This design was run with modified .lib files in place of the original ASAP7 PDK's. Gate delays, capacitances and power were changed (see the excerpt below), so these are not the results of the original ASAP7. The PDK's .lef, .gds and wire RC files are unchanged.

**config.mk**
```make
export PLATFORM = asap7
export DESIGN_NAME = switch_port_tx
export DESIGN_NICKNAME = d
export VERILOG_FILES = /design/src/rtl/switch_pkg.sv /design/src/rtl/switch_port_tx.sv
export SDC_FILE = /design/constraint.sdc
export NUM_CORES = 1
export LEC_CHECK = 0
export ABC_AREA = 1
export BC_NLDM_LIB_FILES = /design/modified/asap7sc7p5t_AO_RVT_FF_nldm_211120.lib /design/modified/asap7sc7p5t_INVBUF_RVT_FF_nldm_220122.lib /design/modified/asap7sc7p5t_OA_RVT_FF_nldm_211120.lib /design/modified/asap7sc7p5t_SIMPLE_RVT_FF_nldm_211120.lib /design/modified/asap7sc7p5t_SEQ_RVT_FF_nldm_220123.lib
export BUFFER_PORTS_ARGS = -buffer_cell BUFx2_ASAP7_75t_R
export CAP_MARGIN = 30
export CORE_MARGIN = 1
export CORE_UTILIZATION = 66
export CORNER = BC
export DETAILED_ROUTE_END_ITERATION = 16
export PLACE_DENSITY = 0.88
export SLEW_MARGIN = 20
export SYNTH_ARGS = -nofsm -noshare
export SYNTH_HDL_FRONTEND = slang
export SYNTH_SLANG_ARGS = --single-unit
```
**constraint.sdc**
```tcl
# times in ps, capacitances in fF
create_clock -name clk -period 710 [get_ports clk]
set_clock_uncertainty 20 [all_clocks]
set_input_delay 213 -clock clk [delete_from_list [all_inputs] [get_ports clk]]
set_output_delay 213 -clock clk [all_outputs]
set_load 1 [all_outputs]
```
**src/rtl/switch_pkg.sv**
```systemverilog
// Shared constants and FSM encoding for the switch egress port readers.
package switch_pkg;

  localparam int PAD_GRAN = 64;
  localparam int LEN_W    = 12;
  localparam int PTR_W    = 16;
  localparam int CNT_W    = 13;

  typedef enum logic [2:0] {
    ST_IDLE,
    ST_PTR_LAT,
    ST_WAIT_RDY,
    ST_DATA,
    ST_GAP
  } tx_state_t;

endpackage

```
**src/rtl/switch_port_tx.sv**
```systemverilog
// Egress reader for one switch port: pops a pointer, drains the padded frame
// from the data FIFO and emits the payload bytes without header or padding.
//
// state    | meaning
// ---------+-------------------------------------------------------------
// IDLE     | wait for a pointer, issue the pointer pop
// PTR_LAT  | pointer word at the FIFO head; latch len, derive pad_len
// WAIT_RDY | wait for tx_rdy (frames with len <= 2 skip the wait)
// DATA     | pop the data FIFO for pad_len consecutive cycles
// GAP      | inter-frame idle before the next pointer pop
module switch_port_tx
  import switch_pkg::*;
#(
  parameter int IFG = 12
) (
  input  logic             clk,
  input  logic             rstn,
  input  logic             ptr_fifo_empty,
  input  logic [PTR_W-1:0] ptr_fifo_dout,
  output logic             ptr_fifo_rd,
  output logic             data_fifo_rd,
  input  logic [7:0]       data_fifo_dout,
  input  logic             tx_rdy,
  output logic             tx_sof,
  output logic             tx_eof,
  output logic             tx_dv,
  output logic [7:0]       tx_data,
  output logic             hdr_err,
  output logic             drop
);

  // GAP covers IFG-1 cycles; the IDLE cycle that follows is the last idle one.
  localparam logic [CNT_W-1:0] GAP_LOAD = CNT_W'(IFG > 1 ? IFG - 1 : 0);

  tx_state_t        state;
  logic [LEN_W-1:0] len_q;
  logic [CNT_W-1:0] pad_len;
  logic [CNT_W-1:0] rd_cnt;
  logic [CNT_W-1:0] gap_cnt;
  logic             short_q;

  logic [LEN_W-1:0] ptr_len;
  logic [CNT_W-1:0] pad_calc;
  logic             unused_ptr_bits;

  logic             rd_q;
  logic [CNT_W-1:0] k;
  logic [3:0]       hdr_hi;

  assign ptr_len         = ptr_fifo_dout[LEN_W-1:0];
  assign unused_ptr_bits = ^ptr_fifo_dout[PTR_W-1:LEN_W];

  always_comb begin
    pad_calc = ({1'b0, ptr_len} + CNT_W'(PAD_GRAN - 1)) & ~CNT_W'(PAD_GRAN - 1);
    if (ptr_len == '0) pad_calc = CNT_W'(PAD_GRAN);
  end

  always_ff @(posedge clk or negedge rstn) begin
    if (!rstn) begin
      state        <= ST_IDLE;
      ptr_fifo_rd  <= 1'b0;
      data_fifo_rd <= 1'b0;
      drop         <= 1'b0;
      len_q        <= '0;
      pad_len      <= '0;
      short_q      <= 1'b0;
      rd_cnt       <= '0;
      gap_cnt      <= '0;
    end else begin
      ptr_fifo_rd <= 1'b0;
      drop        <= 1'b0;
      case (state)
        ST_IDLE: begin
          if (!ptr_fifo_empty) begin
            ptr_fifo_rd <= 1'b1;
            state       <= ST_PTR_LAT;
          end
        end
        ST_PTR_LAT: begin
          len_q   <= ptr_len;
          pad_len <= pad_calc;
          short_q <= (ptr_len <= LEN_W'(2));
          state   <= ST_WAIT_RDY;
        end
        ST_WAIT_RDY: begin
          if (tx_rdy || short_q) begin
            data_fifo_rd <= 1'b1;
            rd_cnt       <= '0;
            drop         <= short_q;
            state        <= ST_DATA;
          end
        end
        ST_DATA: begin
          if (rd_cnt == pad_len - CNT_W'(1)) begin
            data_fifo_rd <= 1'b0;
            if (IFG > 1) begin
              gap_cnt <= GAP_LOAD;
              state   <= ST_GAP;
            end else begin
              state <= ST_IDLE;
            end
          end else begin
            rd_cnt <= rd_cnt + CNT_W'(1);
          end
        end
        ST_GAP: begin
          gap_cnt <= gap_cnt - CNT_W'(1);
          if (gap_cnt == CNT_W'(1)) state <= ST_IDLE;
        end
        default: state <= ST_IDLE;
      endcase
    end
  end

  // k is the index of the byte currently on data_fifo_dout; it restarts
  // whenever the read stream has a hole, which always separates frames.
  always_ff @(posedge clk or negedge rstn) begin
    if (!rstn) begin
      rd_q    <= 1'b0;
      k       <= '0;
      hdr_hi  <= '0;
      hdr_err <= 1'b0;
      tx_dv   <= 1'b0;
      tx_sof  <= 1'b0;
      tx_eof  <= 1'b0;
      tx_data <= '0;
    end else begin
      rd_q    <= data_fifo_rd;
      hdr_err <= 1'b0;
      tx_dv   <= 1'b0;
      tx_sof  <= 1'b0;
      tx_eof  <= 1'b0;
      tx_data <= '0;
      if (rd_q) k <= k + CNT_W'(1);
      else      k <= '0;
      if (rd_q) begin
        if (k == CNT_W'(0)) begin
          hdr_hi <= data_fifo_dout[7:4];
        end else if (k == CNT_W'(1)) begin
          hdr_err <= ({hdr_hi, data_fifo_dout} != len_q);
        end else if (k < {1'b0, len_q}) begin
          tx_dv   <= 1'b1;
          tx_data <= data_fifo_dout;
          tx_sof  <= (k == CNT_W'(2));
          tx_eof  <= (k == {1'b0, len_q} - CNT_W'(1));
        end
      end
    end
  end

endmodule

```
**asap7_excerpts/config.mk**
```make
# Some lines of asap7/config.mk
# A value set with ?= is a default, which the design's own settings replace.
export DONT_USE_CELLS          = *x1p*_ASAP7* *xp*_ASAP7*
export DONT_USE_CELLS          += SDF* ICG*
export IO_PLACER_H             ?= M4
export IO_PLACER_V             ?= M5
export PLACE_DENSITY ?= 0.60
export MIN_ROUTING_LAYER       ?= M2
export MIN_CLK_ROUTING_LAYER   ?= M4
export MAX_ROUTING_LAYER       ?= M7
```
**asap7_excerpts/tech.lef**
```lef
# Some lines of asap7/lef/asap7_tech_1x_201209.lef
LAYER M1
  TYPE ROUTING ;
  DIRECTION VERTICAL ;
  PITCH 0.036 ;
  WIDTH 0.018 ;
END M1
LAYER M2
  TYPE ROUTING ;
  DIRECTION HORIZONTAL ;
  WIDTH 0.018 ;
  PITCH 0.045 0.036 ;
END M2
LAYER M3
  TYPE ROUTING ;
  DIRECTION VERTICAL ;
  PITCH 0.036 ;
  WIDTH 0.018 ;
END M3
LAYER M4
  TYPE ROUTING ;
  DIRECTION HORIZONTAL ;
  PITCH 0.048 ;
  WIDTH 0.024 ;
END M4
LAYER M5
  TYPE ROUTING ;
  DIRECTION VERTICAL ;
  PITCH 0.048 ;
  WIDTH 0.024 ;
END M5
LAYER M6
  TYPE ROUTING ;
  DIRECTION HORIZONTAL ;
  PITCH 0.064 ;
  WIDTH 0.032 ;
END M6
LAYER M7
  TYPE ROUTING ;
  DIRECTION VERTICAL ;
  PITCH 0.064 ;
  WIDTH 0.032 ;
  TYPE ROUTING ;
  DIRECTION VERTICAL ;
END M7
# Some lines of asap7/lef/asap7sc7p5t_28_R_1x_220121a.lef
SITE asap7sc7p5t
  CLASS CORE ;
  SIZE 0.054 BY 0.270 ;
END asap7sc7p5t
```
**asap7_excerpts/setRC.tcl**
```tcl
# Some lines of asap7/setRC.tcl
# Resistance in kohm and capacitance in fF, per um of wire. Final timing uses extracted values instead.
set_layer_rc -layer M2 -resistance 4.62311E-02 -capacitance 1.84542E-01
set_layer_rc -layer M3 -resistance 3.63251E-02 -capacitance 1.53955E-01
set_layer_rc -layer M4 -resistance 2.03083E-02 -capacitance 1.89434E-01
set_layer_rc -layer M5 -resistance 1.93005E-02 -capacitance 1.71593E-01
set_layer_rc -layer M6 -resistance 1.18619E-02 -capacitance 1.76146E-01
set_layer_rc -layer M7 -resistance 1.25311E-02 -capacitance 1.47030E-01
set_wire_rc -signal -resistance 3.23151E-02 -capacitance 1.73323E-01
set_wire_rc -clock -resistance 5.13971E-02 -capacitance 1.44549E-01
```
**asap7_excerpts/modified/cells.lib**
```liberty
/* modified .lib (not the original values) */
/* Excerpt of the modified library that the flow read. Cells: for some kinds of gate, the type with
   the most total area after synthesis of the first run. Some cells of the worst setup path after
   layout of the first run are included. Delay tables are given for some arcs of that path, cut to
   the rows and columns near its slews and loads. The other tables are samples, cut to their first
   index points. All files have the units and conditions of the first. Everything else is left out.
   */
/* /design/modified/asap7sc7p5t_AO_RVT_FF_nldm_211120.lib (modified) */
library (asap7sc7p5t_AO_RVT_FF_nldm_211120) {
  delay_model : table_lookup;
  capacitive_load_unit (1,ff);
  leakage_power_unit : "1pW";
  time_unit : "1ps";
  voltage_unit : "1V";
  nom_voltage : 0.77;
  lu_table_template (delay_template_7x7_x1) {
    variable_1 : input_net_transition;
    variable_2 : total_output_net_capacitance;
  }
  cell (AO21x1_ASAP7_75t_R) {
    area : 0.08748;
    leakage_power () {
      value : 107.44;
    }
    pin (Y) {
      direction : output;
      function : "(A1 * A2) + (B)";
      max_capacitance : 46.08;
      timing () {
        related_pin : "A1";
        timing_sense : positive_unate;
        timing_type : combinational;
        cell_rise (delay_template_7x7_x1) {
          index_1 ("5, 10");
          index_2 ("0.72, 1.44");
          values ( \
            "16.7355, 19.8228", \
            "17.9271, 21.0195" \
          );
        }
      }
    }
    pin (A1) {
      direction : input;
      capacitance : 0.446406;
    }
    pin (A2) {
      direction : input;
      capacitance : 0.456605;
    }
    pin (B) {
      direction : input;
      capacitance : 0.456813;
    }
  }
}
/* /design/modified/asap7sc7p5t_INVBUF_RVT_FF_nldm_220122.lib (modified) */
library (asap7sc7p5t_INVBUF_RVT_FF_nldm_211120) {
  lu_table_template (delay_template_7x7_x1) {
    variable_1 : input_net_transition;
    variable_2 : total_output_net_capacitance;
  }
  power_lut_template (power_template_7x7_x1) {
    variable_1 : input_transition_time;
    variable_2 : total_output_net_capacitance;
  }
  cell (BUFx2_ASAP7_75t_R) {
    area : 0.0729;
    leakage_power () {
      value : 96.5462;
    }
    pin (Y) {
      direction : output;
      function : "A";
      max_capacitance : 92.16;
      timing () {
        related_pin : "A";
        timing_sense : positive_unate;
        timing_type : combinational;
        cell_rise (delay_template_7x7_x1) {
          index_1 ("20, 40");
          index_2 ("1.44, 2.88, 5.76");
          values ( \
            "25.8326, 29.2943, 35.475", \
            "31.4347, 35.0078, 41.209" \
          );
        }
      }
    }
    pin (A) {
      direction : input;
      capacitance : 0.392389;
    }
  }
  cell (INVx1_ASAP7_75t_R) {
    area : 0.04374;
    leakage_power () {
      value : 45.6627;
    }
    pin (Y) {
      direction : output;
      function : "!A";
      max_capacitance : 46.08;
      timing () {
        related_pin : "A";
        timing_sense : negative_unate;
        timing_type : combinational;
        cell_rise (delay_template_7x7_x1) {
          index_1 ("10, 20");
          index_2 ("1.44, 2.88, 5.76, 11.52");
          values ( \
            "11.2287, 16.1129, 25.8404, 45.145", \
            "14.7899, 20.5751, 30.3077, 49.551" \
          );
        }
      }
      internal_power () {
        related_pin : "A";
        rise_power (power_template_7x7_x1) {
          index_1 ("5, 10, 20");
          index_2 ("0.72, 1.44");
          values ( \
            "0.099913, 0.102901", \
            "0.096199, 0.0979974", \
            "0.0974963, 0.098199" \
          );
        }
      }
    }
    pin (A) {
      direction : input;
      capacitance : 0.512787;
    }
  }
}
/* /design/modified/asap7sc7p5t_OA_RVT_FF_nldm_211120.lib (modified) */
library (asap7sc7p5t_OA_RVT_FF_nldm_211120) {
  lu_table_template (delay_template_7x7_x1) {
    variable_1 : input_net_transition;
    variable_2 : total_output_net_capacitance;
  }
  power_lut_template (power_template_7x7_x1) {
    variable_1 : input_transition_time;
    variable_2 : total_output_net_capacitance;
  }
  cell (OAI21x1_ASAP7_75t_R) {
    area : 0.11664;
    leakage_power () {
      value : 157.508;
    }
    pin (Y) {
      direction : output;
      function : "(!A1 * !A2) + (!B)";
      max_capacitance : 46.08;
      timing () {
        related_pin : "A1";
        timing_sense : negative_unate;
        timing_type : combinational;
        cell_rise (delay_template_7x7_x1) {
          index_1 ("5, 10");
          index_2 ("0.72, 1.44, 2.88");
          values ( \
            "6.63297, 8.29983, 11.5249", \
            "7.94268, 9.5834, 12.8183" \
          );
        }
      }
      internal_power () {
        related_pin : "B";
        when : "(!A1 * A2)";
        rise_power (power_template_7x7_x1) {
          index_1 ("5, 10, 20");
          index_2 ("0.72, 1.44");
          values ( \
            "0.264515, 0.26963", \
            "0.258388, 0.261474", \
            "0.258461, 0.260803" \
          );
        }
      }
    }
    pin (A1) {
      direction : input;
      capacitance : 1.26399;
    }
    pin (A2) {
      direction : input;
      capacitance : 1.1005;
    }
    pin (B) {
      direction : input;
      capacitance : 1.40647;
    }
  }
}
/* /design/modified/asap7sc7p5t_SIMPLE_RVT_FF_nldm_211120.lib (modified) */
library (asap7sc7p5t_SIMPLE_RVT_FF_nldm_250407) {
  lu_table_template (delay_template_7x7) {
    variable_1 : input_net_transition;
    variable_2 : total_output_net_capacitance;
  }
  cell (AND3x1_ASAP7_75t_R) {
    area : 0.08748;
    cell_leakage_power : 86.4063;
    leakage_power () {
      value : 86.4063;
    }
    pin (Y) {
      direction : output;
      function : "(A * B * C)";
      max_capacitance : 46.08;
      timing () {
        related_pin : "A";
        timing_sense : positive_unate;
        timing_type : combinational;
        cell_rise (delay_template_7x7) {
          index_1 ("5, 10, 20");
          index_2 ("0.72, 1.44");
          values ( \
            "16.6758, 19.386", \
            "18.0052, 20.7004", \
            "20.6405, 23.3498" \
          );
        }
      }
    }
    pin (A) {
      direction : input;
      capacitance : 0.58799;
    }
    pin (B) {
      direction : input;
      capacitance : 0.551202;
    }
    pin (C) {
      direction : input;
      capacitance : 0.580875;
    }
  }
  cell (MAJx2_ASAP7_75t_R) {
    area : 0.13122;
    cell_leakage_power : 137.678;
    leakage_power () {
      value : 137.678;
    }
    pin (Y) {
      direction : output;
      function : "(A * B) + (A * C) + (B * C)";
      max_capacitance : 92.16;
      timing () {
        related_pin : "A";
        timing_sense : positive_unate;
        timing_type : combinational;
        cell_rise (delay_template_7x7) {
          index_1 ("5, 10");
          index_2 ("1.44, 2.88");
          values ( \
            "17.7505, 20.4968", \
            "19.2933, 22.0353" \
          );
        }
      }
    }
    pin (A) {
      direction : input;
      capacitance : 0.455461;
    }
    pin (B) {
      direction : input;
      capacitance : 0.862983;
    }
    pin (C) {
      direction : input;
      capacitance : 0.743171;
    }
  }
  cell (NAND2x1_ASAP7_75t_R) {
    area : 0.08748;
    cell_leakage_power : 90.5483;
    leakage_power () {
      value : 90.5483;
    }
    pin (Y) {
      direction : output;
      function : "(!A) + (!B)";
      max_capacitance : 46.08;
      timing () {
        related_pin : "A";
        timing_sense : negative_unate;
        timing_type : combinational;
        cell_rise (delay_template_7x7) {
          index_1 ("5, 10");
          index_2 ("0.72, 1.44");
          values ( \
            "11.0896, 13.9528", \
            "13.4334, 16.3137" \
          );
        }
      }
    }
    pin (A) {
      direction : input;
      capacitance : 0.971082;
    }
    pin (B) {
      direction : input;
      capacitance : 0.972495;
    }
  }
  cell (NOR2x1_ASAP7_75t_R) {
    area : 0.08748;
    cell_leakage_power : 69.2681;
    leakage_power () {
      value : 69.2681;
    }
    pin (Y) {
      direction : output;
      function : "(!A * !B)";
      max_capacitance : 46.08;
      timing () {
        related_pin : "A";
        timing_sense : negative_unate;
        timing_type : combinational;
        cell_rise (delay_template_7x7) {
          index_1 ("5, 10, 20");
          index_2 ("0.72, 1.44, 2.88");
          values ( \
            "8.9924, 11.496, 16.3928", \
            "10.6076, 13.1912, 18.1125", \
            "12.6886, 15.7689, 21.2372" \
          );
        }
      }
    }
    pin (A) {
      direction : input;
      capacitance : 1.13302;
    }
    pin (B) {
      direction : input;
      capacitance : 1.14836;
    }
  }
  cell (OR4x1_ASAP7_75t_R) {
    area : 0.10206;
    cell_leakage_power : 110.63;
    leakage_power () {
      value : 110.63;
    }
    pin (Y) {
      direction : output;
      function : "(A) + (B) + (C) + (D)";
      max_capacitance : 46.08;
      timing () {
        related_pin : "A";
        timing_sense : positive_unate;
        timing_type : combinational;
        cell_rise (delay_template_7x7) {
          index_1 ("5, 10");
          index_2 ("0.72, 1.44");
          values ( \
            "11.076, 13.3629", \
            "12.6586, 14.9482" \
          );
        }
      }
    }
    pin (A) {
      direction : input;
      capacitance : 0.676638;
    }
    pin (B) {
      direction : input;
      capacitance : 0.632054;
    }
    pin (C) {
      direction : input;
      capacitance : 0.630704;
    }
    pin (D) {
      direction : input;
      capacitance : 0.649356;
    }
  }
  cell (TIEHIx1_ASAP7_75t_R) {
    area : 0.04374;
    cell_leakage_power : 1.74699;
    leakage_power () {
      value : 1.74699;
    }
    pin (H) {
      direction : output;
      function : "1";
    }
  }
  cell (XNOR2x2_ASAP7_75t_R) {
    area : 0.16038;
    cell_leakage_power : 240.809;
    leakage_power () {
      value : 240.809;
    }
    pin (Y) {
      direction : output;
      function : "(A * B) + (!A * !B)";
      max_capacitance : 92.16;
      timing () {
        related_pin : "A";
        timing_sense : non_unate;
        timing_type : combinational;
        cell_rise (delay_template_7x7) {
          index_1 ("5, 10");
          index_2 ("1.44, 2.88");
          values ( \
            "22.8088, 25.303", \
            "24.0798, 26.5799" \
          );
        }
      }
    }
    pin (A) {
      direction : input;
      capacitance : 0.800858;
    }
    pin (B) {
      direction : input;
      capacitance : 0.750612;
    }
  }
}
/* /design/modified/asap7sc7p5t_SEQ_RVT_FF_nldm_220123.lib (modified) */
library (asap7sc7p5t_SEQ_RVT_FF_nldm_220123) {
  lu_table_template (delay_template_7x7) {
    variable_1 : input_net_transition;
    variable_2 : total_output_net_capacitance;
  }
  power_lut_template (passive_power_template_7x1) {
    variable_1 : input_transition_time;
  }
  cell (DFFASRHQNx1_ASAP7_75t_R) {
    area : 0.37908;
    leakage_power () {
      value : 213.552;
    }
    pin (QN) {
      direction : output;
      function : "IQN";
      max_capacitance : 46.08;
      timing () {
        related_pin : "CLK";
        timing_sense : non_unate;
        timing_type : rising_edge;
        cell_fall (delay_template_7x7) {
          index_1 ("20, 40");
          index_2 ("0.72, 1.44, 2.88");
          values ( \
            "56.791, 62.2357, 71.0277", \
            "62.5596, 67.9998, 76.779" \
          );
        }
      }
    }
    pin (CLK) {
      direction : input;
      capacitance : 0.407553;
      internal_power () {
        when : "(!D * !RESETN * !SETN * !QN)";
        rise_power (passive_power_template_7x1) {
          index_1 ("5, 10");
          values ( \
            "0.28767, 0.283508" \
          );
        }
      }
    }
    pin (D) {
      direction : input;
      capacitance : 0.504977;
    }
    pin (RESETN) {
      direction : input;
      capacitance : 0.650356;
    }
    pin (SETN) {
      direction : input;
      capacitance : 0.943213;
    }
    ff (IQN,IQNN) {
      clear : "!SETN";
      clocked_on : "CLK";
      next_state : "!D";
      preset : "!RESETN";
    }
  }
}
```
(results with the modified .lib)
==> Word level (Yosys, flattened, before mapping) <==
Cells that the tools add are included.
{ "totals": {"reg_bits": 88, "inputBits": 28, "out_inout_bits": 15} }
{ "classes": {"n_reduce_logical": 11, "eq_ne": 15, "muxes": 38, "addsub": 6, "n_lt_le_gt_ge": 2} }
{ "op_table": {"columns": ["cell", "count"], "rows": [
  ["$mux W13", 5],
  ["$pmux W13 S2", 2],
  ["$mux W8", 4],
  ["$add A13 B1 Y13 const B", 2],
  ["$eq A13 B1 Y1 const B", 2],
  ["$eq A13 B13 Y1", 2],
  ["$sub A13 B1 Y13 const B", 2],
  ["$mux W1", 21],
  ["$pmux W3 S5", 1],
  ["$add A12 B6 Y13 const B", 1],
  ["$eq A13 B2 Y1 const B", 1],
  ["$logic_not A13 Y1", 1],
  ["$lt A13 B12 Y1", 1],
  ["$sub A12 B1 Y13 const B", 1],
  ["$le A12 B2 Y1 const B", 1],
  ["$logic_not A12 Y1", 1],
  ["$mux W3", 4],
  ["$ne A12 B12 Y1", 1],
  ["$ne A2 B2 Y1 const B", 5],
  ["$eq A3 B2 Y1 const B", 2],
  ["$reduce_and A3 Y1", 2],
  ["$reduce_and A2 Y1", 2],
  ["$reduce_and A4 Y1", 1],
  ["$reduce_bool A2 Y1", 2],
  ["other kinds (5)", 5]
]} }

==> Logic depth before layout (Yosys ltp) <==
Gate-level depths: netlist of the first run.
{ "logic_depth": {"depth_word": 6, "depth_mapped": 11, "depth_no_buf": 11} }

==> Worst setup path after synthesis of the first run <==
OpenSTA, ideal clock, no wires.
{ "synth_path": {"path_type": "input port to flip-flop", "start": "input ptr_fifo_dout[3]", "end": "register pad_len[9]", "arrival_time_ps": 352.2, "n_path_buf": 0, "path_slack_ps": 316.5, "cell_stages": 8, "required_ps": 668.7, "path_cell_list": "NOR2x1 > AND3x1 > AO21x1 > NOR2x1 > NAND2x1 > OAI21x1 > AO21x1 > OAI21x1"} }
{ "synth_via": {"elab_chain_len": 2, "word_cells_on_any_way": 3, "classes_between": "1 x add/sub; 1 x mux; 1 x reduce/logical"} }
{ "synth_lines": {"columns": ["item", "line_no", "rtl"], "rows": [
  ["from (decl)", "switch_port_tx.sv:19", "input logic [PTR_W-1:0] ptr_fifo_dout,"],
  ["$add A12 B6 Y13 or $logic_not A12 Y1 (tied branches)", "switch_port_tx.sv:54, switch_port_tx.sv:55", null],
  ["$mux W13 *", "switch_port_tx.sv:55", "if (ptr_len == '0) pad_calc = CNT_W'(PAD_GRAN);"],
  ["to (signal assigned)", "switch_port_tx.sv:81", "pad_len <= pad_calc;"],
  ["to (decl)", "switch_port_tx.sv:37", "logic [CNT_W-1:0] pad_len;"]
]} }
Every way passes the cells marked *; elsewhere a longest branch is shown, timed or not.
A chain may end at the register's enable or synchronous reset.

==> Final worst setup path of the first run <==
{ "layout_path": {"start": "register data_fifo_rd", "end": "output data_fifo_rd"} }
{ "layout_rtl": {"columns": ["item", "line_no", "rtl"], "rows": [
  ["from (decl)", "switch_port_tx.sv:21", "output logic data_fifo_rd,"],
  ["from (signal assigned)", "switch_port_tx.sv:62", "data_fifo_rd <= 1'b0;"],
  ["from (signal assigned)", "switch_port_tx.sv:87", "data_fifo_rd <= 1'b1;"],
  ["from (signal assigned)", "switch_port_tx.sv:95", "data_fifo_rd <= 1'b0;"]
]} }
No word-level cell between the ends.

==> Cells and area after synthesis of the first run, for the excerpt's cell types <==
{ "synth_cell_usage": {"columns": ["cell", "count", "total_area_um2"], "rows": [
  ["DFFASRHQNx1", 82, 31.085],
  ["OAI21x1", 69, 8.048],
  ["INVx1", 101, 4.418],
  ["NOR2x1", 50, 4.374],
  ["AO21x1", 49, 4.287],
  ["NAND2x1", 45, 3.937],
  ["AND3x1", 38, 3.324],
  ["XNOR2x2", 14, 2.245],
  ["BUFx2", 18, 1.312],
  ["OR4x1", 4, 0.408],
  ["MAJx2", 2, 0.262],
  ["TIEHIx1", 1, 0.044],
  ["types not in the excerpt (26)", 124, 13.982],
  ["all cells", 597, 77.726]
]} }

==> Cell delays on the worst setup path of the routed design of the first run <==
With extracted wires. A load is pins plus wire; the timer also models wire resistance, so a delay can differ from the table's value at that load.
{ "layout_path_start": {"path_type": "flip-flop to output port", "launch_clock_arrival_ps": 69.5} }
{ "layout_arcs": {"columns": ["cell", "arc", "edges", "wire_delay_in_ps", "input_slew_ps", "fanout", "load_cap_fF", "arc_delay_ps", "out_arrival_ps"], "rows": [
  ["DFFASRHQNx1", "CLK->QN", "rise->fall", 0.0, 25.0, 1, 0.76, 58.5, 128.0],
  ["INVx1", "A->Y", "fall->rise", 0.1, 19.9, 3, 3.00, 20.9, 148.9],
  ["BUFx2", "A->Y", "rise->rise", 0.2, 28.3, 1, 1.16, 27.5, 176.6]
]} }
{ "layout_capture": {"arrival_time_ps": 176.7, "required_ps": 477.0, "path_slack_ps": 300.3} }

(results with the modified .lib)
==> results by group, run 1 <==
Floorplan
  • Core area: 113.7 um2
  • Die footprint: 165.2 um2
  • Site row count: 39
  • Die height: 12.85 um
  • Initial core utilization: 68.35%
  • I/O pins: 43
  • Die X: 12.85 um

Drt
  • First drt pass iteration count: 3
  • 1st-iter DRT viols: 96
  • Total wire length: 1342 um
  • DR vias: 5341
  • Final ANT Viol Nets: 0
  • Post-route DRC: 0
  • Via density: 6.795
  • WL/cell: 1.707 um

Worst setup path
  • Slowest-stage cell, CP: DFFASRHQNx1
  • Worst setup endpoint: data_fifo_rd
  • Reg2Reg Launch Point: pad_len[7]
  • Crit Path Category: register to output pin
  • Crit path from: data_fifo_rd
  • Crit path cell chain: INVx1 -> BUFx2
  • Peak per-stage delay on the critical path: 58 ps
  • Highest net fanout along the worst path: 3
  • FF-to-FF path depth: 8
  • Worst EP required: 477 ps
  • Reg2reg setup slack: 386 ps
  • R2r endpoint: rd_cnt[5]
  • Worst Path Arrival: 177 ps
  • Worst setup SP type: register
  • Worst setup EP type: output pin

Finish
  • FILL cells: 565
  • Share of cells above drive strength 1: 20.34%
  • Ant. Diodes: 0
  • Cell area after layout: 87.28 um2
  • Most common cell after layout, fill and taps aside: INVx1
  • P&R area growth vs syn: 12.29%
  • Final #Nets: 731
  • Most frequent cells in the layout: INVx1 (101), DFFASRHQNx1 (82), TIEHIx1 (82)

Timing
  • Hold_ws: 30.76 ps
  • Slew Viols, Final: 0
  • Min Tclk post-route: 409.7 ps
  • Period utilization: 57.70%
  • RSZ-0062 raised after global routing: false
  • TNS Setup: 0 ps
  • Final setup violating endpoints: 0
  • Slew @ Worst Pin: 108.8 ps
  • Final hold vios: 0
  • Max_slew headroom: 66.00%
  • Fmax: 2.441 GHz

Power and ir drop
  • Pwr/cell area: 7784 nW/um2
  • Leak Pwr: 0.06197 uW
  • Tot Pwr: 679.3 uW
  • Max rail drop VDD: 5.040 mV

Placement
  • Final Wtd Congestion: 0.5583
  • I/O Buffers: 38
  • DP HPWL: 1040 um
  • Placed Area: 84.51 um2

Clocking
  • CTS root buf: BUFx4
  • Post-CTS Hold Fix Bufs: 0
  • Clock buffer count from CTS: 9
  • Post-CTS Setup Bufs: 0
  • Clock-pin slew on the worst setup and hold paths: 25 ps
  • Post-cts resize count: 0
  • Clock Latency Late Sink: 70 ps
  • H-Tree Depth: 3
  • CTS tree: built
  • CTS max path bufs: 2
  • Number of clock sinks: 82

GRT
  • Gr usage total: 10.16%
  • Total gr overflow: 0
  • First-pass GRT wire length: 2223 um
  • Largest net degree at the start of global routing: 35
  • Vias in the first global route: 5002

Synthesis
  • Sequential fraction of the synthesis area: 39.99%
  • Post-synthesis cell type count: 38
  • Synth top area cells: DFFASRHQNx1 (40%), OAI21x1 (10%), INVx1 (5.7%)
  • Synth warnings: 1
  • Post-Syn Area per Cell: 0.1302 um2
  • Synth area leader: DFFASRHQNx1
  • Dominant synthesized flop cell: DFFASRHQNx1
  • Mapped Area: 77.73 um2
  • Synthesized netlist cell count: 597
  • Ys async rst share: 100.0%
  • Share of the synthesized area in the top cell type: 39.99%
  • #FFs+latches synth: 82

Outcome
  • Status: complete, no violations

Flow run
  • Max cap viols: 0

Worst hold path
  • Worst Hold Class: register to register
[synthesized netlist by cell type (6+ instances only)]
cell           n
XNOR2x2       14
NAND2x1       45
XOR2x2         6
OA21x2        16
AND4x1        12
OAI22x1        8
AND3x1        38
NOR2x1        50
AND2x2        29
BUFx2         18
AO21x1        49
OAI21x1       69
AOI21x1       10
INVx1        101
DFFASRHQNx1   82
BUFx3          6
[worst max-delay path: cells and delay by family (launching register included)]
family                 cells  cell delay (ps)
flip-flops                 1               58
buffers and inverters      2               48
[per-stage QoR]
stage / util, % / setup slack, ps / std cells
2_1_floorplan: - / 316.5 / 678
3_3_place_gp: 73.74 / 278.9 / 766
3_5_place_dp: 74.31 / 275.8 / 768
4_1_cts: 76.18 / 298.8 / 784
5_1_grt: 76.74 / 293.3 / 786
6_report: 76.74 / 300.3 / 786
[worst min-delay path by stage]
stage / startpoint / endpoint / cells after the start
finish: rd_cnt[3] / rd_cnt[3] / 1
global route: rd_cnt[3] / rd_cnt[3] / 1
CTS: rd_cnt[3] / rd_cnt[3] / 1
detailed placement: rd_cnt[3] / rd_cnt[3] / 1
global placement: rd_cnt[3] / rd_cnt[3] / 1
floorplan: rd_cnt[3] / rd_cnt[3] / 1
[registers in the layout, summed over array words and instances (netlist names), 3 cells and up]
register	cells
k	13
len_q	12
tx_data	8
state	3
pad_len	7
rd_cnt	13
hdr_hi	4
gap_cnt	13
[cells by family (layout without fill, tap and decap cells)]
logic type / count (synthesis) / after routing / synth area share (%)
AO/OA/AOI/OAI: 155 / 155 / 21.46
buffers and inverters: 135 / 165 / 9.435
flip-flops: 82 / 82 / 39.99
adder cells (fa/ha/maj): 2 / 2 / 0.3376
other: 1 / 82 / 0.05627
XOR/XNOR: 22 / 22 / 4.577
AND/OR/NAND/NOR: 200 / 200 / 24.14
[final cells by class]
class                      count  area [um2]  area share (%)
clock buffer                  15       2.027           2.322
clock inverter                 1      0.1021          0.1169
inverter                     106       4.797           5.496
multi-input combinational    379       39.26           44.99
sequential                    82       31.08           35.62
tap                           78       2.274           2.606
tie                           82       3.587           4.110
timing repair buffer          43       4.141           4.744
[routing by layer]
| metal | global-route usage [%] | routed length [um] |
|---|---|---|
| M7 | 0 | 0 |
| M6 | 0 | 0 |
| M5 | 3.194 | 40 |
| M4 | 1.861 | 126 |
| M3 | 21.88 | 711 |
| M2 | 22.64 | 463 |
[report_power, final]
part | switching, uW | internal, uW
logic | 196 | 143
clock network | 51.5 | 55.0
registers | 58.2 | 175
total | 306 | 373
No activity file was read; power rests on OpenSTA's default activity.
==> run 2: changes to the inputs <==
--- a/config.mk
+++ b/config.mk
@@ -5,15 +5,15 @@
 export SDC_FILE = /design/constraint.sdc
 export NUM_CORES = 1
 export LEC_CHECK = 0
-export ABC_AREA = 1
+export ABC_AREA = 0
 export BC_NLDM_LIB_FILES = /design/modified/asap7sc7p5t_AO_RVT_FF_nldm_211120.lib /design/modified/asap7sc7p5t_INVBUF_RVT_FF_nldm_220122.lib /design/modified/asap7sc7p5t_OA_RVT_FF_nldm_211120.lib /design/modified/asap7sc7p5t_SIMPLE_RVT_FF_nldm_211120.lib /design/modified/asap7sc7p5t_SEQ_RVT_FF_nldm_220123.lib
 export BUFFER_PORTS_ARGS = -buffer_cell BUFx2_ASAP7_75t_R
 export CAP_MARGIN = 30
 export CORE_MARGIN = 1
-export CORE_UTILIZATION = 66
+export CORE_UTILIZATION = 55
 export CORNER = BC
 export DETAILED_ROUTE_END_ITERATION = 16
-export PLACE_DENSITY = 0.88
+export PLACE_DENSITY = 0.79
 export SLEW_MARGIN = 20
 export SYNTH_ARGS = -nofsm -noshare
 export SYNTH_HDL_FRONTEND = slang
==> constraint.sdc (replaced) <==
# times in ps, capacitances in fF
create_clock -name clk -period 350 [get_ports clk]
set_clock_uncertainty 20 [all_clocks]
set_input_delay 105 -clock clk [delete_from_list [all_inputs] [get_ports clk]]
set_output_delay 105 -clock clk [all_outputs]
set_load 1 [all_outputs]
(results with the modified .lib)
==> run 2 against run 1 <==
  * Sequential power is 66% higher
  * Wire length is 4.3% higher
  * First-iteration DRC count is 11% higher
  * Non-clock buffer count is 17 higher
  * Global-route usage is 1.1 points lower
  * Synthesized cell count is 7.0% lower
  * Clock-buffer cell count is 2 lower
  * Critical endpoint is now gap_cnt[10]
  * Largest power group unchanged
==> results by group, run 2 <==
Placement
  • I/O Buffers: 38 (unchanged)
  • Final Wtd Congestion: 0.5561 (-0.39%)
  • Placed Area: 84.13 um2 (-0.45%)
  • DP HPWL: 1074 um (+3.2%)
  • Post-placement setup slack: 24.70 ps (-251.1 ps)

Synthesis
  • Synth top area cells: DFFASRHQNx1 (40%), XOR2x2 (4.6%), AND2x2 (4.4%)
  • Share of the synthesized area in the top cell type: 40.16% (+0.17 points)
  • Synth warnings: 1 (unchanged)
  • Sequential fraction of the synthesis area: 40.16% (+0.17 points)
  • Post-synthesis cell type count: 44 (+16%)
  • Dominant synthesized flop cell: DFFASRHQNx1
  • Ys async rst share: 100.0% (unchanged)
  • Mapped Area: 77.41 um2 (-0.41%)
  • Synth area leader: DFFASRHQNx1
  • #FFs+latches synth: 82 (unchanged)
  • Synth top cells by count: DFFASRHQNx1 (82), INVx1 (59), AND2x2 (39), BUFx2 (34), AO21x1 (32)
  • Synthesized netlist cell count: 555 (-7.0%)
  • Post-Syn Area per Cell: 0.1395 um2 (+7.1%)
  • Most frequent cell after synthesis: DFFASRHQNx1

Power and ir drop
  • Leak Pwr: 0.06424 uW (+3.7%)
  • Pwr/cell area: 12210 nW/um2 (+57%)
  • Max rail drop VDD: 5.650 mV (+12%)

Timing
  • TNS Setup: 0 ps (unchanged)
  • RSZ-0062 raised after global routing: false
  • Fmax: 2.994 GHz
  • Final hold vios: 0 (unchanged)
  • Slew @ Worst Pin: 131.4 ps (+22.57 ps)
  • PnR worst setup slack: 15.97 ps (-284.3 ps)
  • Max_slew headroom: 58.95% (-7.1 points)
  • Min Tclk post-route: 334.0 ps
  • Slew Viols, Final: 0 (unchanged)
  • Period utilization: 95.44%
  • Final setup violating endpoints: 0 (unchanged)

Floorplan
  • Die footprint: 192.2 um2 (+16%)
  • Die X: 13.86 um (+7.9%)
  • Core area: 137.3 um2 (+21%)
  • Initial core utilization: 56.38% (-12 points)
  • Die height: 13.86 um (+7.9%)
  • Site row count: 43 (+10%)
  • I/O pins: 43 (unchanged)

GRT
  • Vias in the first global route: 4924 (-1.6%)
  • Total gr overflow: 0 (unchanged)
  • Largest net degree at the start of global routing: 38 (+8.6%)
  • Gr usage total: 9.081% (-1.1 points)
  • First-pass GRT wire length: 2297 um (+3.3%)

Clocking
  • Clock-pin slew on the worst setup and hold paths: 28 ps (+3 ps)
  • Post-CTS Hold Fix Bufs: 0 (unchanged)
  • Clock buffer count from CTS: 9 (unchanged)
  • H-Tree Depth: 3 (unchanged)
  • CTS tree: built
  • CTS max path bufs: 2 (unchanged)
  • CTS root buf: BUFx4
  • Clock Latency Late Sink: 71 ps (about the same)
  • Number of clock sinks: 82 (unchanged)
  • Post-CTS Setup Bufs: 0 (unchanged)
  • Post-cts resize count: 0 (unchanged)

Worst setup path
  • Worst EP required: 396 ps (-81 ps)
  • Crit Path Category: register to register
  • Highest net fanout along the worst path: 13 (+10)
  • Worst Path Arrival: 380 ps (+203 ps)
  • Worst setup SP type: register
  • Worst setup EP type: register

Finish
  • Most frequent cells in the layout: DFFASRHQNx1 (82), TIEHIx1 (82), INVx1 (59)
  • Largest regs: gap_cnt (13), k (13), rd_cnt (13)
  • P&R area growth vs syn: 11.62%
  • Final #Nets: 688 (-5.9%)
  • Cell area after layout: 86.40 um2 (-1.0%)
  • Share of cells above drive strength 1: 32.48% (+12 points)
  • Ant. Diodes: 0 (unchanged)

Drt
  • Final ANT Viol Nets: 0 (unchanged)
  • DR vias: 5291 (-0.94%)
  • Via density: 7.045 (+3.7%)
  • Post-route DRC: 0 (unchanged)
  • Total wire length: 1400 um (+4.3%)
  • 1st-iter DRT viols: 107 (+11%)
  • First drt pass iteration count: 4 (+1)
  • WL/cell: 1.864 um (+9.2%)

Outcome
  • Status: complete, no violations

Worst hold path
  • Worst Hold Class: input pin to asynchronous set/reset pin

Flow run
  • Max cap viols: 0 (unchanged)
## run 2: changes by cell type after synthesis, moves of 8 or more
cell	previous run	this run
AND2x2	29	39
AND4x1	12	20
AO21x1	49	32
BUFx2	18	34
INVx1	101	59
NAND2x1	45	31
NOR2x1	50	20
OA211x2	0	13
OAI21x1	69	19
OR3x1	3	28
OR4x1	4	13
XOR2x2	6	22
## run 2: metal layers
metal	routed length (um)	global-route usage, %
M6	0	0
M7	0	0
M3	704	18.53
M2	524	21.29
M4	142	2.298
M5	28	2.397
## run 2: where the power goes
| group | leakage (uW) | switching, uW | internal (uW) |
|---|---|---|---|
| Clock | 0.00224 | 111 | 118 |
| Combinational | 0.0518 | 205 | 235 |
| Sequential | 0.0102 | 73.0 | 313 |
## run 2: through the flow
stage	total power, uW	hold slack (ps)	util [%]	cells
4_1_cts	1054	24.10	62.93	751
2_1_floorplan	771.8	27.00	-	636
3_5_place_dp	829.1	28.21	61.27	735
3_3_place_gp	817.7	28.69	61.27	735
6_report	1055	20.53	62.93	751
5_1_grt	1094	20.36	62.93	751
## run 2: logic make-up (layout without fill, tap and decap cells)
kind of cell / count (synthesis) / after routing / synth area share [%]
other: 1 / 82 / 0.05651
adders and majority gates: 1 / 1 / 0.1695
AOI/OAI and AO/OA: 116 / 116 / 17.12
xor gates and xnor gates: 39 / 39 / 8.081
DFF: 82 / 82 / 40.16
buffers and inverters: 106 / 135 / 8.608
and+or+nand+nor: 210 / 210 / 25.81
## run 2: final cells by class
class	instances	area [um2]
Fill cell	687	50.90
Multi-Input combinational cell	366	39.61
Sequential cell	82	31.08
Timing Repair Buffer	60	4.753
Tie cell	82	3.587
Inverter	59	2.581
Tap cell	86	2.508
Clock buffer	13	1.997
Clock inverter	3	0.2770
## run 2: final timing paths
check	start	end	slack (ps)	depth (start not counted)
worst max-delay path	rd_cnt[3]	gap_cnt[10]	16	6
max in group asynchronous	rstn	pad_len[8]	195	2
worst min register to register	short_q	short_q	30	1
worst max register to register	rd_cnt[3]	gap_cnt[10]	16	6
min in group clk	data_fifo_dout[0]	tx_data[0]	29	2
worst min-delay path	rstn	gap_cnt[6]	21	1
## run 2: worst max-delay path, cell delays in order, from the launching register on
cell	delay (ps)
DFFASRHQNx1	75
OR5x2	56
OR2x6	27
OR3x1	30
AND2x4	24
OR3x1	50
AO21x2	42
==> run 3: changes to the inputs <==
--- a/config.mk
+++ b/config.mk
@@ -9,11 +9,13 @@
 export BC_NLDM_LIB_FILES = /design/modified/asap7sc7p5t_AO_RVT_FF_nldm_211120.lib /design/modified/asap7sc7p5t_INVBUF_RVT_FF_nldm_220122.lib /design/modified/asap7sc7p5t_OA_RVT_FF_nldm_211120.lib /design/modified/asap7sc7p5t_SIMPLE_RVT_FF_nldm_211120.lib /design/modified/asap7sc7p5t_SEQ_RVT_FF_nldm_220123.lib
 export BUFFER_PORTS_ARGS = -buffer_cell BUFx2_ASAP7_75t_R
 export CAP_MARGIN = 30
+export CELL_PAD_IN_SITES_DETAIL_PLACEMENT = 0
+export CELL_PAD_IN_SITES_GLOBAL_PLACEMENT = 2
 export CORE_MARGIN = 1
-export CORE_UTILIZATION = 55
+export CORE_UTILIZATION = 38
 export CORNER = BC
 export DETAILED_ROUTE_END_ITERATION = 16
-export PLACE_DENSITY = 0.79
+export PLACE_DENSITY_LB_ADDON = 0.1
 export SLEW_MARGIN = 20
 export SYNTH_ARGS = -nofsm -noshare
 export SYNTH_HDL_FRONTEND = slang
(results with the modified .lib)
==> run 3 against run 2 <==
  * Worst setup slack improved by 5.2 ps
  * Critical path depth did not move
  * Register-to-register slack improved by 5 ps
  * Global-route usage fell by 1.7 points
  * Wire length rose by 11%
  * Maximum frequency rose by 1.6%
  * Cell area rose by 0.37%
  * Worst hold slack improved by 0.59 ps
  * Total power fell by 3.3%
  * Non-clock buffer count rose by 1
==> results by group, run 3 (synthesis results as in run 2) <==
Outcome
  • Status: complete, no violations

Clocking
  • CTS root buf: BUFx4
  • CTS max path bufs: 2 (unchanged)
  • Clock buffer count from CTS: 9 (unchanged)
  • CTS tree: built
  • Post-CTS Setup Bufs: 0 (unchanged)
  • Post-cts resize count: 0 (unchanged)
  • Number of clock sinks: 82 (unchanged)
  • Clock-pin slew on the worst setup and hold paths: 28 ps (about the same)
  • Post-CTS Hold Fix Bufs: 0 (unchanged)
  • Clock Latency Late Sink: 71 ps (about the same)
  • H-Tree Depth: 3 (unchanged)

Flow run
  • Max cap viols: 0 (unchanged)

Worst setup path
  • Slowest-stage cell, CP: DFFASRHQNx1
  • Delay-heaviest family, CP: simple AND/OR/NAND/NOR gates
  • Highest net fanout along the worst path: 13 (unchanged)
  • Worst Path Arrival: 374 ps (-6 ps)
  • R2r endpoint: gap_cnt[8]
  • Reg2reg setup slack: 21 ps (+5 ps)
  • Worst EP required: 396 ps (about the same)
  • Worst setup SP type: register
  • Reg2Reg Launch Point: rd_cnt[4]
  • Buffer and inverter count on the worst path: 0 (unchanged)
  • FF-to-FF path depth: 6 (unchanged)
  • Crit Path Category: register to register
  • Crit path cell chain: OR5x2 -> OR2x6 -> OR3x1 -> AND2x4 -> OR3x1 -> AO21x2
  • Most frequent CP cell: OR3x1
  • Worst setup EP type: register
  • Peak per-stage delay on the critical path: 65 ps (-10 ps)

Worst hold path
  • Worst Hold Class: input pin to asynchronous set/reset pin

Floorplan
  • Die X: 16.27 um (+17%)
  • Site row count: 52 (+21%)
  • Die footprint: 264.8 um2 (+38%)
  • I/O pins: 43 (unchanged)
  • Initial core utilization: 38.82% (-18 points)
  • Core area: 199.4 um2 (+45%)
  • Die height: 16.27 um (+17%)

Power and ir drop
  • Max rail drop VDD: 2.645 mV (-53%)
  • Tot Pwr: 1020 uW (-3.3%)
  • Leak Pwr: 0.06418 uW (about the same)
  • Pwr/cell area: 11770 nW/um2 (-3.7%)

Timing
  • Max_slew headroom: 62.49% (+3.5 points)
  • RSZ-0062 raised after global routing: false
  • Final hold vios: 0 (unchanged)
  • TNS Setup: 0 ps (unchanged)
  • Slew @ Worst Pin: 120.0 ps (-11.35 ps)
  • Final setup violating endpoints: 0 (unchanged)
  • Period utilization: 93.96% (-1.5 points)
  • Fmax: 3.041 GHz (+1.6%)
  • Slew Viols, Final: 0 (unchanged)
  • Min Tclk post-route: 328.9 ps (-5.172 ps)

Placement
  • I/O Buffers: 38 (unchanged)
  • Final Wtd Congestion: 0.5413 (-2.7%)
  • DP HPWL: 1192 um (+11%)

Drt
  • Total wire length: 1558 um (+11%)
  • First drt pass iteration count: 3 (-1)
  • WL/cell: 2.023 um (+8.5%)
  • Final ANT Viol Nets: 0 (unchanged)
  • 1st-iter DRT viols: 88 (-18%)
  • Via density: 6.864 (-2.6%)
  • DR vias: 5285 (-0.11%)
  • Post-route DRC: 0 (unchanged)

Finish
  • Most frequent cells in the layout: DFFASRHQNx1 (82), TIEHIx1 (82), INVx1 (59)
  • Ant. Diodes: 0 (unchanged)
  • P&R area growth vs syn: 12.04%
  • Final #Nets: 689 (+0.15%)
  • Share of cells above drive strength 1: 32.58% (+0.10 points)
  • Largest regs: gap_cnt (13), k (13), rd_cnt (13)

GRT
  • Largest net degree at the start of global routing: 31 (-18%)
  • Gr usage total: 7.336% (-1.7 points)
  • Vias in the first global route: 4974 (+1.0%)
  • First-pass GRT wire length: 2486 um (+8.2%)
  • Total gr overflow: 0 (unchanged)
[run 3: cell types whose count changed in the layout (fill, tap and decap cells not counted)]
cell | previous run | this run
INVx2 | 0 | 1
BUFx16f | 3 | 1
BUFx4 | 9 | 10
BUFx6f | 1 | 4
INVx5 | 1 | 0
BUFx3 | 21 | 19
BUFx4f | 1 | 2
[run 3: metal layers]
metal / up-vias / wire (um) / track usage (%)
M3: 202 / 720 / 13.79
M6: 0 / 0 / 0
M7: - / 0 / 0
M4: 22 / 101 / 1.667
M1: 2013 / - / -
M5: 0 / 27 / 1.900
M2: 3048 / 708 / 18.55
[run 3: metrics by stage]
stage	instance area [um2]	util, %	setup WS [ps]	cells	hold WS [ps]
after floorplan	80.95	-	25.19	636	27.00
after global placement	84.91	42.59	27.51	754	28.97
after detailed placement	84.91	42.59	25.59	754	28.54
after CTS	86.72	43.49	22.44	770	22.72
after global routing	86.72	43.49	12.54	770	19.00
final	86.72	43.49	21.15	770	21.12
[run 3: power by group]
part	switching, uW	internal (uW)	total, uW
Clock	108	87.5	195
Sequential	73.3	313	386
Combinational	203	236	439
[run 3: worst max path at each step]
| stage | start | to | slack (ps) | cells past startpoint |
|---|---|---|---|---|
| CTS | pad_len[8] | gap_cnt[8] | 22 | 7 |
| floorplan | pad_len[6] | rd_cnt[11] | 25 | 10 |
| global route | pad_len[8] | gap_cnt[9] | 13 | 7 |
| finish | rd_cnt[4] | gap_cnt[8] | 21 | 6 |
| global placement | pad_len[8] | state[2] | 28 | 7 |
| detailed placement | pad_len[8] | state[2] | 26 | 7 |
[run 3: cell type report]
class / instances / area (um2)
clock buffer: 13 / 1.575
sequential: 82 / 31.08
tie: 82 / 3.587
inverter: 59 / 2.581
multi-input combinational: 366 / 39.61
tap: 104 / 3.033
clock inverter: 3 / 0.2333
timing repair buffer: 61 / 5.016
fill: 1072 / 112.7
